===== config.mk =====
export PLATFORM = ihp-sg13g2
export DESIGN_NAME = regfile_read_arbiter
export DESIGN_NICKNAME = d
export VERILOG_FILES = /design/src/rtl/regfile_read_arbiter.sv
export SDC_FILE = /design/constraint.sdc
export NUM_CORES = 1
export LEC_CHECK = 0
export BUFFER_PORTS_ARGS = -buffer_cell sg13g2_buf_2
export CORE_MARGIN = 17
export CORE_UTILIZATION = 45
export DETAILED_ROUTE_END_ITERATION = 10
export GPL_TIMING_DRIVEN = 0
export PLACE_DENSITY = 0.83
export SLEW_MARGIN = 20
export SYNTH_ARGS = -nofsm -noshare
export SYNTH_HDL_FRONTEND = slang
export SYNTH_SLANG_ARGS = --single-unit

===== constraint.sdc =====
create_clock -name clk -period 2.54 [get_ports clk]
set_clock_uncertainty 0.15 [all_clocks]
set_input_delay 0.508 -clock clk [delete_from_list [all_inputs] [get_ports clk]]
set_output_delay 0.508 -clock clk [all_outputs]
set_load 0.005 [all_outputs]

===== src/rtl/regfile_read_arbiter.sv =====
// -----------------------------------------------------------------------------
// regfile_read_arbiter
//
// Round-robin arbiter sharing one register-file read port among NREQ
// requesters (e.g. decode Rn, decode Rm, debug/trace). The winning
// requester's address drives the read-mux select. The selected data is
// registered, so the response appears exactly one cycle after the grant.
//
// Data selection for the granted address, highest priority first:
//   1. the zero register always reads as zero (writes to it are never bypassed)
//   2. a same-cycle writeback to the address is forwarded
//   3. otherwise the register-file mux output is used
//
// The response register has no skid buffer. A new read is issued only when
// the register is empty or is being drained in the same cycle.
// -----------------------------------------------------------------------------
module regfile_read_arbiter #(
  parameter int NREQ     = 3,
  parameter int AW       = 5,
  parameter int DW       = 64,
  parameter int ZERO_REG = 31
) (
  input  logic                    clk,
  input  logic                    reset,
  input  logic [NREQ-1:0]         req,
  input  logic [NREQ*AW-1:0]      req_addr,
  output logic [NREQ-1:0]         gnt,
  output logic [AW-1:0]           rf_read_addr,
  input  logic [DW-1:0]           rf_read_data,
  input  logic                    wb_en,
  input  logic [AW-1:0]           wb_addr,
  input  logic [DW-1:0]           wb_data,
  output logic                    rsp_valid,
  output logic [$clog2(NREQ)-1:0] rsp_id,
  output logic [DW-1:0]           rsp_data,
  input  logic                    rsp_ready
);

  localparam int IW = $clog2(NREQ);

  // Architectural state: rotation pointer and the response output register.
  logic [IW-1:0]  r_rr_ptr;
  logic           r_rsp_valid;
  logic [IW-1:0]  r_rsp_id;
  logic [DW-1:0]  r_rsp_data;

  // Combinational arbitration and data-path results.
  logic           w_can_issue;
  logic           w_gnt_any;
  logic [IW-1:0]  w_gnt_idx;
  logic [NREQ-1:0] w_gnt;
  logic [AW-1:0]  w_rd_addr;
  logic [DW-1:0]  w_sel_data;

  // Requester index (base + off) modulo NREQ. NREQ need not be a power of two.
  function automatic logic [IW-1:0] wrap_add(input logic [IW-1:0] base,
                                             input int unsigned   off);
    int unsigned sum;
    sum = 32'(base) + off;
    return IW'(sum % 32'(NREQ));
  endfunction

  // The output register can accept a new read when it is empty or is being drained now.
  assign w_can_issue = !r_rsp_valid || rsp_ready;

  // Pick the first pending requester at or after the rotation pointer.
  always_comb begin
    // NOTE: every variable written here gets a default first; any path that
    // left one unassigned would make synthesis infer a latch.
    w_gnt     = '0;
    w_gnt_any = 1'b0;
    w_gnt_idx = '0;
    if (!reset && w_can_issue) begin
      for (int k = 0; k < NREQ; k++) begin
        if (!w_gnt_any && req[wrap_add(r_rr_ptr, 32'(k))]) begin
          w_gnt_any = 1'b1;
          w_gnt_idx = wrap_add(r_rr_ptr, 32'(k));
        end
      end
    end
    if (w_gnt_any) begin
      w_gnt[w_gnt_idx] = 1'b1;
    end
  end

  // Steer the winner's address to the read-mux select. Drive zero when idle.
  always_comb begin
    w_rd_addr = '0;
    if (w_gnt_any) begin
      w_rd_addr = req_addr[w_gnt_idx*AW +: AW];
    end
  end

  // Apply the zero register, then writeback forwarding, then the register-file data.
  always_comb begin
    if (w_rd_addr == AW'(ZERO_REG)) begin
      w_sel_data = '0;
    end else if (wb_en && (wb_addr == w_rd_addr)) begin
      w_sel_data = wb_data;
    end else begin
      w_sel_data = rf_read_data;
    end
  end

  // Load a granted read, retire an accepted response, or hold while stalled.
  always_ff @(posedge clk) begin
    // NOTE: state is updated with non-blocking assignments, so every register
    // samples pre-edge values no matter how the statements are ordered.
    if (reset) begin
      r_rr_ptr    <= '0;
      r_rsp_valid <= 1'b0;
      r_rsp_id    <= '0;
      r_rsp_data  <= '0;
    end else if (w_gnt_any) begin
      r_rsp_valid <= 1'b1;
      r_rsp_id    <= w_gnt_idx;
      r_rsp_data  <= w_sel_data;
      r_rr_ptr    <= wrap_add(w_gnt_idx, 32'd1);
    end else if (r_rsp_valid && rsp_ready) begin
      r_rsp_valid <= 1'b0;
    end
  end

  assign gnt          = w_gnt;
  assign rf_read_addr = w_rd_addr;
  assign rsp_valid    = r_rsp_valid;
  assign rsp_id       = r_rsp_id;
  assign rsp_data     = r_rsp_data;

endmodule


==> impl_metrics.env, run 1 <==
export IMPL_status="finished, violations left"
export IMPL_violations="max-fanout violations"
export IMPL_num_rows=32
export IMPL_clk_latency_ns=0.32
export IMPL_grt_overflow_total=0
export IMPL_hold_violations=0
export IMPL_dieArea_um2=25600
export IMPL_cts_sinks=68
export IMPL_hpwl_mm=15.3
export IMPL_period_share_pct=96.7
export IMPL_htreeDepth=4
export IMPL_worst_hold_slack_ns=0.161
export IMPL_antenna_left=0
export IMPL_cts_made_buffers=17
export IMPL_antenna_found_initial=0
export IMPL_ioPinCount=230
export IMPL_port_buffers=228
export IMPL_grt_pass1_wl_mm=27.7
export IMPL_critical_path_required_ns=2.60
export IMPL_floorplan_initialDensity_pct=47.0
export IMPL_critPathKind="in2reg"
export IMPL_syn_to_final_growth_pct=44.7
export IMPL_root_buffer="buf_4"
export IMPL_ys_ff_latch=68
export IMPL_reg2reg_slack_ns=0.12
export IMPL_cts_buffer_depth=2
export IMPL_finalWirelength_mm=18.4
export IMPL_min_path_type="reg2reg"
export IMPL_grt_usage_pct=9.47
export IMPL_final_nets=858
export IMPL_place_gp_congestion=0.589
export IMPL_wl_per_cell_um=25.8
export IMPL_syn_instance_count=367
export IMPL_tap_cells=0
export IMPL_core_um2=15200
export IMPL_power_leakage_nw=387
export IMPL_drv_fanout=1
export IMPL_cp_start_kind="input pin"
export IMPL_vdd_drop_max_uv=4470
export IMPL_dr_total_vias=3556
export IMPL_drive_above_1_share_pct=38.1
export IMPL_synth_top_cell_by_area="dfrbpq_1"
export IMPL_clk_pin_slew_ns=0.03
export IMPL_setup_worst_path_end_class="register"
export IMPL_max_slew_margin_pct=92.2
export IMPL_powerDensity_nw_per_um2=270
export IMPL_crit_fanout=8
export IMPL_min_period_ns=2.46
export IMPL_yosys_warnings=1
export IMPL_rsz0062_at_grt="false"
export IMPL_cts_tree="built"
export IMPL_yosysSeqAreaShare_pct=46.6
export IMPL_worstMarginPinSlew_ns=0.195
export IMPL_report_final_slew_viol_count=0
export IMPL_diodes=0
export IMPL_grt_max_degree=17
export IMPL_die_y_um=160
export IMPL_die_x_um=160
export IMPL_max_cap_viol_count=0
export IMPL_hold_buffers=0
export IMPL_synth_area_per_cell_um2=19.5
export IMPL_vias_per_cell=4.99
export IMPL_synth_top_area_share_pct=46.6
export IMPL_postCtsSetupBuffers=0
export IMPL_first_global_vias=3888
export IMPL_ys_types=30
export IMPL_dr_pass1_iters=5
export IMPL_design_power_total_mw=2.80
export IMPL_ys_flop_type="dfrbpq_1"
export IMPL_fillers=732
export IMPL_synth_top_cells_by_area="dfrbpq_1 47%, mux2_1 16%, a21o_1 13%, and2_1 8.5%, buf_16 4.4%"
export IMPL_drt_iter0_drc=162
export IMPL_fmax_mhz=407
export IMPL_syn_area_um2=7150
export IMPL_drc=0
export IMPL_setup_viol=0
export IMPL_cp_arrival_ns=2.51
final cells by class:
class	count	area, µm²	area share (%)
sequential	68	3330	32.2
inverter	13	74.4	0.719
clock inverter	12	65.3	0.631
buffer	27	494	4.77
tie	68	494	4.77
clock buffer	17	392	3.79
timing repair buffer	250	2260	21.8
multi-input combinational	258	3240	31.3
logic make-up (layout without fill, tap and decap cells):
group,Yosys count,in the layout,share of synthesized area [%]
AOI/OAI and AO/OA,93,93,15.9
buffers and inverters,40,319,7.94
DFF,68,68,46.6
muxes,64,64,16.2
xor gates and xnor gates,2,2,0.406
other,1,68,0.102
and+or+nand+nor,99,99,12.8
worst max-delay path, cell delays in order:
cell,delay [ns]
buf_2,0.09
a21o_1,0.13
a221oi_1,0.14
buf_4,0.15
a21o_2,0.11
nand3_1,0.13
and3_1,0.13
nor4_2,0.16
nand4_1,0.20
buf_8,0.13
buf_8,0.12
buf_16,0.09
buf_2,0.13
mux2_1,0.17
a21o_1,0.11
sequential cells by signal, summed over array words and instances (netlist names):
| register | flops |
|---|---|
| rsp_data | 64 |
| r_rr_ptr | 2 |
| rsp_id | 1 |
| rsp_valid | 1 |
synthesized netlist by cell type, types with 2 or more instances:
master / instances
inv_1: 11
and2_1: 67
a21o_1: 72
xnor2_1: 2
o21ai_1: 5
a21oi_2: 2
a21oi_1: 10
buf_1: 14
nand2_1: 2
nor2_1: 6
buf_2: 4
buf_16: 7
nand3_1: 8
nand2b_1: 5
and3_1: 3
a221oi_1: 2
nand3b_1: 2
nor3_1: 2
mux2_1: 64
dfrbpq_1: 68
inv_2: 2
layout by cell type (no fill, tap or decap):
cell	count
a21o_1	72
a21o_2	1
a21oi_1	10
a21oi_2	2
a221oi_1	2
a22oi_1	1
and2_1	67
and3_1	3
buf_1	29
buf_16	7
buf_2	238
buf_4	2
buf_8	18
dfrbpq_1	68
inv_1	23
inv_2	2
mux2_1	64
nand2_1	2
nand2b_1	5
nand3_1	8
nand3b_1	2
nand4_1	1
nor2_1	6
nor2_2	1
nor2b_1	1
nor3_1	2
nor4_2	1
o21ai_1	5
tiehi	68
xnor2_1	2
report_power, final:
group	switching [mW]	internal, mW
clock network	0.312	0.487
logic	0.168	0.233
registers	0.0312	1.57
per-layer routing:
layer	global-route usage, %	wire length, µm	up-vias
Metal1	-	-	1936
Metal2	23.5	10000	1586
Metal3	15.3	8160	34
Metal4	0	177	0
Metal5	0	0	-
stage by stage:
step | area (µm²) | utilization [%] | setup slack [ns] | TNS [ns] | instances
after floorplan | 7640 | - | 0.321 | 0 | 434
after global placement | 9700 | 63.8 | 0.0675 | 0 | 662
after detailed placement | 9850 | 64.7 | -0.627 | -31.13 | 682
after CTS | 10300 | 67.8 | 0.00161 | 0 | 711
after global routing | 10300 | 68.0 | 0.00818 | 0 | 713
final | 10300 | 68.0 | 0.0838 | 0 | 713
final timing paths:
| check | endpoint | start | cells past startpoint |
|---|---|---|---|
| hold reg to reg | rsp_id[1] | rsp_id[1] | 1 |
| setup / recovery | rsp_data[15] | req[2] | 15 |
| setup reg to reg | rsp_data[15] | r_rr_ptr[1] | 14 |
| hold / removal | rsp_id[1] | rsp_id[1] | 1 |
what timing repair did:
action	in CTS	in global routing
pin swaps	0	1
gates resized for setup	2	7
endpoints found under the setup margin	61	48
Note: power is estimated with default switching activity, not from simulation.
==> run 2, diff against run 1 <==
==> constraint.sdc (replaced) <==
create_clock -name clk -period 2.54 [get_ports clk]
set_clock_uncertainty 0.15 [all_clocks]
set_input_delay 0.254 -clock clk [delete_from_list [all_inputs] [get_ports clk]]
set_output_delay 0.254 -clock clk [all_outputs]
set_load 0.005 [all_outputs]
==> impl_metrics.env, run 2 (synthesized netlist as in run 1, its figures left out) <==
export IMPL_status="finished, violations left"
export IMPL_violations="max-fanout violations"
export IMPL_worstMarginPinSlew_ns=0.194
export IMPL_clk_latency_ns=0.32
export IMPL_cp_arrival_ns=2.46
export IMPL_final_common_cell="buf_2"
export IMPL_postCtsSetupBuffers=0
export IMPL_worstSetupEndpoint="rsp_data[15]"
export IMPL_dr_pass1_iters=4
export IMPL_fin_area_um2=10400
export IMPL_reg2reg_slack_ns=0.14
export IMPL_worst_path_largest_cell_delay_ns=0.23
export IMPL_drive_above_1_share_pct=38.1
export IMPL_place_inst=682
export IMPL_cts_sinks=68
export IMPL_drv_fanout=1
export IMPL_largest_register_ffs=64
export IMPL_metal3WireLength_mm=8.17
export IMPL_die_y_um=160
export IMPL_antenna_found_initial=0
export IMPL_r2r_end="rsp_data[15]"
export IMPL_htreeDepth=4
export IMPL_antenna_left=0
export IMPL_min_path_type="in2reg"
export IMPL_path_delay_family="simple AND/OR/NAND/NOR gates"
export IMPL_drc=0
export IMPL_dpl_cell_area_um2=9850
export IMPL_diodes=0
export IMPL_hold_violations=0
export IMPL_cts_buffer_depth=2
export IMPL_reg2reg_from="r_rr_ptr[1]"
export IMPL_critical_path_required_ns=2.60
export IMPL_metal4_length_um=183
export IMPL_num_rows=32
export IMPL_critPathKind="reg2reg"
export IMPL_max_slew_margin_pct=92.3
export IMPL_crit_chain="a21o_1 > a221oi_1 > buf_4 > a21o_2 > nand3_1 > and3_1 > nor4_2 > nand4_1 > buf_8 > buf_8 > buf_16 > buf_2 > mux2_1 > a21o_1"
export IMPL_hpwl_mm=15.3
export IMPL_crit_path_top_delay_cell="dfrbpq_1"
export IMPL_final_nets=859
export IMPL_cts_made_buffers=17
export IMPL_grt_usage_pct=9.49
export IMPL_wl_per_cell_um=25.8
export IMPL_grt_pass1_wl_mm=27.7
export IMPL_syn_to_final_growth_pct=45.0
export IMPL_setup_viol=0
export IMPL_die_x_um=160
export IMPL_crit_fanout=8
export IMPL_cp_start_kind="register"
export IMPL_fmax_mhz=416
export IMPL_dieArea_um2=25600
export IMPL_rsz0062_at_grt="false"
export IMPL_min_period_ns=2.40
export IMPL_power_leakage_nw=386
export IMPL_report_final_slew_viol_count=0
export IMPL_vdd_drop_max_uv=4470
export IMPL_clk_pin_slew_ns=0.03
export IMPL_tap_cells=0
export IMPL_powerDensity_nw_per_um2=270
export IMPL_port_buffers=228
export IMPL_floorplan_initialDensity_pct=47.0
export IMPL_first_global_vias=3895
export IMPL_period_share_pct=94.7
export IMPL_cp_buffers_inverters=5
export IMPL_cts_tree="built"
export IMPL_core_um2=15200
export IMPL_drt_iter0_drc=151
export IMPL_dr_total_vias=3552
export IMPL_cp_startpoint="r_rr_ptr[1]"
export IMPL_root_buffer="buf_4"
export IMPL_design_power_total_mw=2.80
export IMPL_finalWirelength_mm=18.4
export IMPL_vias_per_cell=4.97
export IMPL_ioPinCount=230
export IMPL_grt_max_degree=17
export IMPL_drt_metal2_wl_mm=10.1
export IMPL_post_layout_nonfiller_instances=714
export IMPL_r2r_cells=14
export IMPL_cp_depth=14
export IMPL_setup_worst_path_end_class="register"
export IMPL_place_gp_congestion=0.589
export IMPL_grt_overflow_total=0
export IMPL_max_cap_viol_count=0
export IMPL_layout_common_cells="238 x buf_2, 72 x a21o_1, 68 x dfrbpq_1, 68 x tiehi, 67 x and2_1"
[run 2: cell count changes in the layout (fill, tap and decap cells not counted), sizes merged]
cell and change:
dlygate4sd3 +1
[run 2: worst min path at each step]
stage                   start        end  slack (ns)  cells after the start
global placement    rsp_id[1]  rsp_id[1]        0.15                      1
finish              rsp_ready  rsp_valid        0.02                      3
detailed placement  rsp_id[1]  rsp_id[1]        0.15                      1
floorplan           rsp_id[1]  rsp_id[1]        0.15                      1
CTS                 rsp_ready  rsp_valid       0.008                      3
global route        rsp_ready  rsp_valid        0.02                      3
[run 2: final cells by class]
cell class                      count  area, µm²
Tie cell                           68        494
Clock inverter                     12       65.3
Sequential cell                    68       3330
Timing Repair Buffer              251       2270
Multi-Input combinational cell    258       3240
Buffer                             27        494
Inverter                           13       74.4
Clock buffer                       17        392
Fill cell                         731       4850
[run 2: repair_timing]
action / 4_1_cts / 5_1_grt
resized for setup: 2 / 7
gates cloned: 0 / 0
hold buffers: 1 / 0
endpoints found under the hold margin: 2 / 0
pin swaps: 0 / 1
endpoints found under the setup margin: 60 / 48
[run 2: through the flow]
step	TNS (ns)	hold slack [ns]	worst slack (ns)	utilization, %
6_report	0	0.0244	0.135	68.1
3_3_place_gp	0	0.148	0.322	63.8
5_1_grt	0	0.0208	0.00818	68.1
2_1_floorplan	0	0.149	0.575	-
3_5_place_dp	-15.38	0.154	-0.373	64.7
4_1_cts	0	0.00807	0.0267	67.9
[run 2: routing by layer]
metal	GRT usage (%)	share of wire (%)	vias to the layer above
Metal2	23.6	55	1578
Metal1	-	-	1938
Metal4	0	0.99	0
Metal5	0	0	-
Metal3	15.3	44	36
[run 2: worst register-to-register path, stage delays in order (launching register included)]
cell	delay [ns]
dfrbpq_1	0.23
a21o_1	0.14
a221oi_1	0.13
buf_4	0.15
a21o_2	0.11
nand3_1	0.13
and3_1	0.13
nor4_2	0.16
nand4_1	0.20
buf_8	0.13
buf_8	0.12
buf_16	0.09
buf_2	0.13
mux2_1	0.17
a21o_1	0.11
[run 2: power by group]
| group | switching (mW) | total, mW | internal [mW] |
|---|---|---|---|
| Clock | 0.312 | 0.800 | 0.487 |
| Combinational | 0.168 | 0.402 | 0.234 |
| Sequential | 0.0311 | 1.60 | 1.57 |
| Total | 0.511 | 2.80 | 2.29 |
==> run 3, diff against run 2 <==
--- a/config.mk
+++ b/config.mk
@@ -6,11 +6,11 @@
 export NUM_CORES = 1
 export LEC_CHECK = 0
 export BUFFER_PORTS_ARGS = -buffer_cell sg13g2_buf_2
-export CORE_MARGIN = 17
-export CORE_UTILIZATION = 45
+export CORE_MARGIN = 20
+export CORE_UTILIZATION = 40
 export DETAILED_ROUTE_END_ITERATION = 10
 export GPL_TIMING_DRIVEN = 0
-export PLACE_DENSITY = 0.83
+export PLACE_DENSITY = 0.75
 export SLEW_MARGIN = 20
 export SYNTH_ARGS = -nofsm -noshare
 export SYNTH_HDL_FRONTEND = slang
==> constraint.sdc (replaced) <==
create_clock -name clk -period 2.54 [get_ports clk]
set_clock_uncertainty 0.15 [all_clocks]
set_input_delay 0.127 -clock clk [delete_from_list [all_inputs] [get_ports clk]]
set_output_delay 0.127 -clock clk [all_outputs]
set_load 0.005 [all_outputs]
==> impl_metrics.env, run 3 (synthesized netlist as in run 1, its figures left out) <==
export IMPL_status="finished, violations left"
export IMPL_violations="max-fanout violations"
export IMPL_p_sw_share_pct=18.9
export IMPL_metal3_usage_pct=15.8
export IMPL_metal3WireLength_mm=10.3
export IMPL_cts_sinks=68
export IMPL_die_y_um=174
export IMPL_final_util_pct=72.8
export IMPL_switching_power_mw=0.559
export IMPL_dr_total_vias=4445
export IMPL_power_leakage_nw=422
export IMPL_place_gp_congestion=0.633
export IMPL_powerDensity_nw_per_um2=237
export IMPL_num_rows=34
export IMPL_core_um2=17100
export IMPL_finalWirelength_mm=24.7
export IMPL_hpwl_mm=16.3
export IMPL_dieArea_um2=30200
export IMPL_grt_pass1_wl_mm=36.1
export IMPL_fmax_mhz=413
export IMPL_crit_fanout=8
export IMPL_drive_above_1_share_pct=32.2
export IMPL_min_period_ns=2.42
export IMPL_dr_pass1_iters=4
export IMPL_report_final_slew_viol_count=0
export IMPL_layout_common_cells="237 x buf_2, 130 x dlygate4sd3_1, 72 x a21o_1"
export IMPL_antenna_left=0
export IMPL_min_path_cells=5
export IMPL_port_buffers=228
export IMPL_largest_register_ffs=64
export IMPL_max_cap_viol_count=0
export IMPL_clk_pin_slew_ns=0.03
export IMPL_critPathKind="reg2reg"
export IMPL_syn_to_final_growth_pct=74.7
export IMPL_root_buffer="buf_4"
export IMPL_r2r_end="rsp_data[60]"
export IMPL_grt_usage_pct=10.9
export IMPL_antenna_found_initial=0
export IMPL_holdPathEnd="r_rr_ptr[0]"
export IMPL_p_seq_share_pct=54.1
export IMPL_critical_path_required_ns=2.61
export IMPL_ioPinCount=230
export IMPL_grt_overflow_total=0
export IMPL_first_global_vias=4661
export IMPL_final_nets=991
export IMPL_busiest_layer="Metal2"
export IMPL_metal4_length_mm=1.04
export IMPL_drt_metal2_wl_mm=13.3
export IMPL_worstMarginPinSlew_ns=0.238
export IMPL_floorplan_initialDensity_pct=41.7
export IMPL_intPower_mw=2.40
export IMPL_htreeDepth=4
export IMPL_rsz0062_at_grt="false"
export IMPL_clk_latency_ns=0.33
export IMPL_drv_fanout=1
export IMPL_combinationalPowerShare_pct=18.5
export IMPL_metal4_usage_pct=0.507
export IMPL_cp_arrival_ns=2.49
export IMPL_grt_use_metal2_pct=29.1
export IMPL_cts_made_buffers=17
export IMPL_drt_iter0_drc=258
export IMPL_fillers=725
export IMPL_design_power_total_mw=2.96
export IMPL_tap_cells=0
export IMPL_setup_viol=0
export IMPL_final_common_cell="buf_2"
export IMPL_period_share_pct=95.4
export IMPL_cts_buffer_depth=2
export IMPL_diodes=0
export IMPL_reg2reg_slack_ns=0.12
export IMPL_hold_violations=0
export IMPL_min_path_type="in2reg"
export IMPL_reg2reg_from="r_rr_ptr[1]"
export IMPL_cts_tree="built"
export IMPL_max_slew_margin_pct=90.5
export IMPL_vdd_drop_max_uv=2850
export IMPL_vias_per_cell=5.25
export IMPL_wl_per_cell_um=29.2
export IMPL_cp_start_kind="register"
export IMPL_min_from="req[1]"
export IMPL_die_x_um=174
export IMPL_setup_worst_path_end_class="register"
export IMPL_r2r_cells=13
export IMPL_drc=0
export IMPL_grt_max_degree=17
export IMPL_pwr_share_clk_pct=27.4
## run 3: cell count changes in the layout (fill, tap and decap cells not counted)
cell / before / now
buf_1: 29 / 33
buf_2: 238 / 237
dfrbpq_1: 68 / 67
dfrbpq_2: 0 / 1
dlygate4sd3_1: 1 / 130
## run 3: layout make-up
type                    instances  area [µm²]  share of cell area (%)
multi-input cells             258        3240                    26.0
plain buffers                  27         494                    3.95
clock buffers                  17         392                    3.14
tie cells                      68         494                    3.95
clock inverters                12        65.3                   0.523
inverters                      13        74.4                   0.595
repair buffers                383        4400                    35.2
flip-flops and latches         68        3330                    26.7
## run 3: what timing repair did
action,CTS,global route
hold endpoints to repair,66,0
pin swaps,0,1
setup buffers,0,3
endpoints found under the setup margin,50,42
hold buffers,130,0
gates resized for setup,2,7
## run 3: power by group through the flow
stage	registers (mW)	clock network (mW)	logic [mW]
finish	1.60	0.811	0.546
global route	1.60	0.874	0.586
CTS	1.60	0.829	0.527
detailed placement	1.61	0	0.403
global placement	1.61	0	0.385
floorplan	1.61	0	0.184
## run 3: per-layer routing
| layer | vias to the layer above | share of wire (%) |
|---|---|---|
| Metal5 | - | 0 |
| Metal4 | 0 | 4.2 |
| Metal2 | 2090 | 54 |
| Metal3 | 159 | 42 |
| Metal1 | 2196 | - |
## run 3: worst max path at each step
| stage | startpoint | end | slack, ns | depth (start not counted) |
|---|---|---|---|---|
| after detailed placement | r_rr_ptr[1] | rsp_data[30] | -0.26 | 14 |
| after global routing | rsp_valid | rsp_data[60] | 0.0001 | 14 |
| after CTS | r_rr_ptr[1] | rsp_data[30] | 0.002 | 14 |
| final | r_rr_ptr[1] | rsp_data[60] | 0.12 | 13 |
| after global placement | req[2] | rsp_data[59] | 0.43 | 13 |
| after floorplan | r_rr_ptr[1] | rsp_data[0] | 0.62 | 12 |
## run 3: critical path, cell delays in order, from the launching register on
cell           delay, ns
dfrbpq_2            0.21
a21o_1              0.12
a221oi_1            0.14
buf_4               0.15
a21o_2              0.11
nand3_1             0.14
and3_1              0.13
nor4_2              0.16
nand4_1             0.18
buf_8               0.14
buf_16              0.07
mux2_1              0.11
dlygate4sd3_1       0.38
a21o_1              0.11
## run 3: metrics by stage
stage          std cells  cell area (µm²)  hold WS, ns  setup WS [ns]  setup TNS, ns
3_3_place_gp         662             9700        0.141          0.432              0
6_report             846            12500       0.0804          0.117              0
3_5_place_dp         683             9860        0.144         -0.264          -7.84
5_1_grt              846            12500       0.0698       0.000140              0
4_1_cts              842            12400       0.0497        0.00180              0
2_1_floorplan        434             7640        0.122          0.624              0
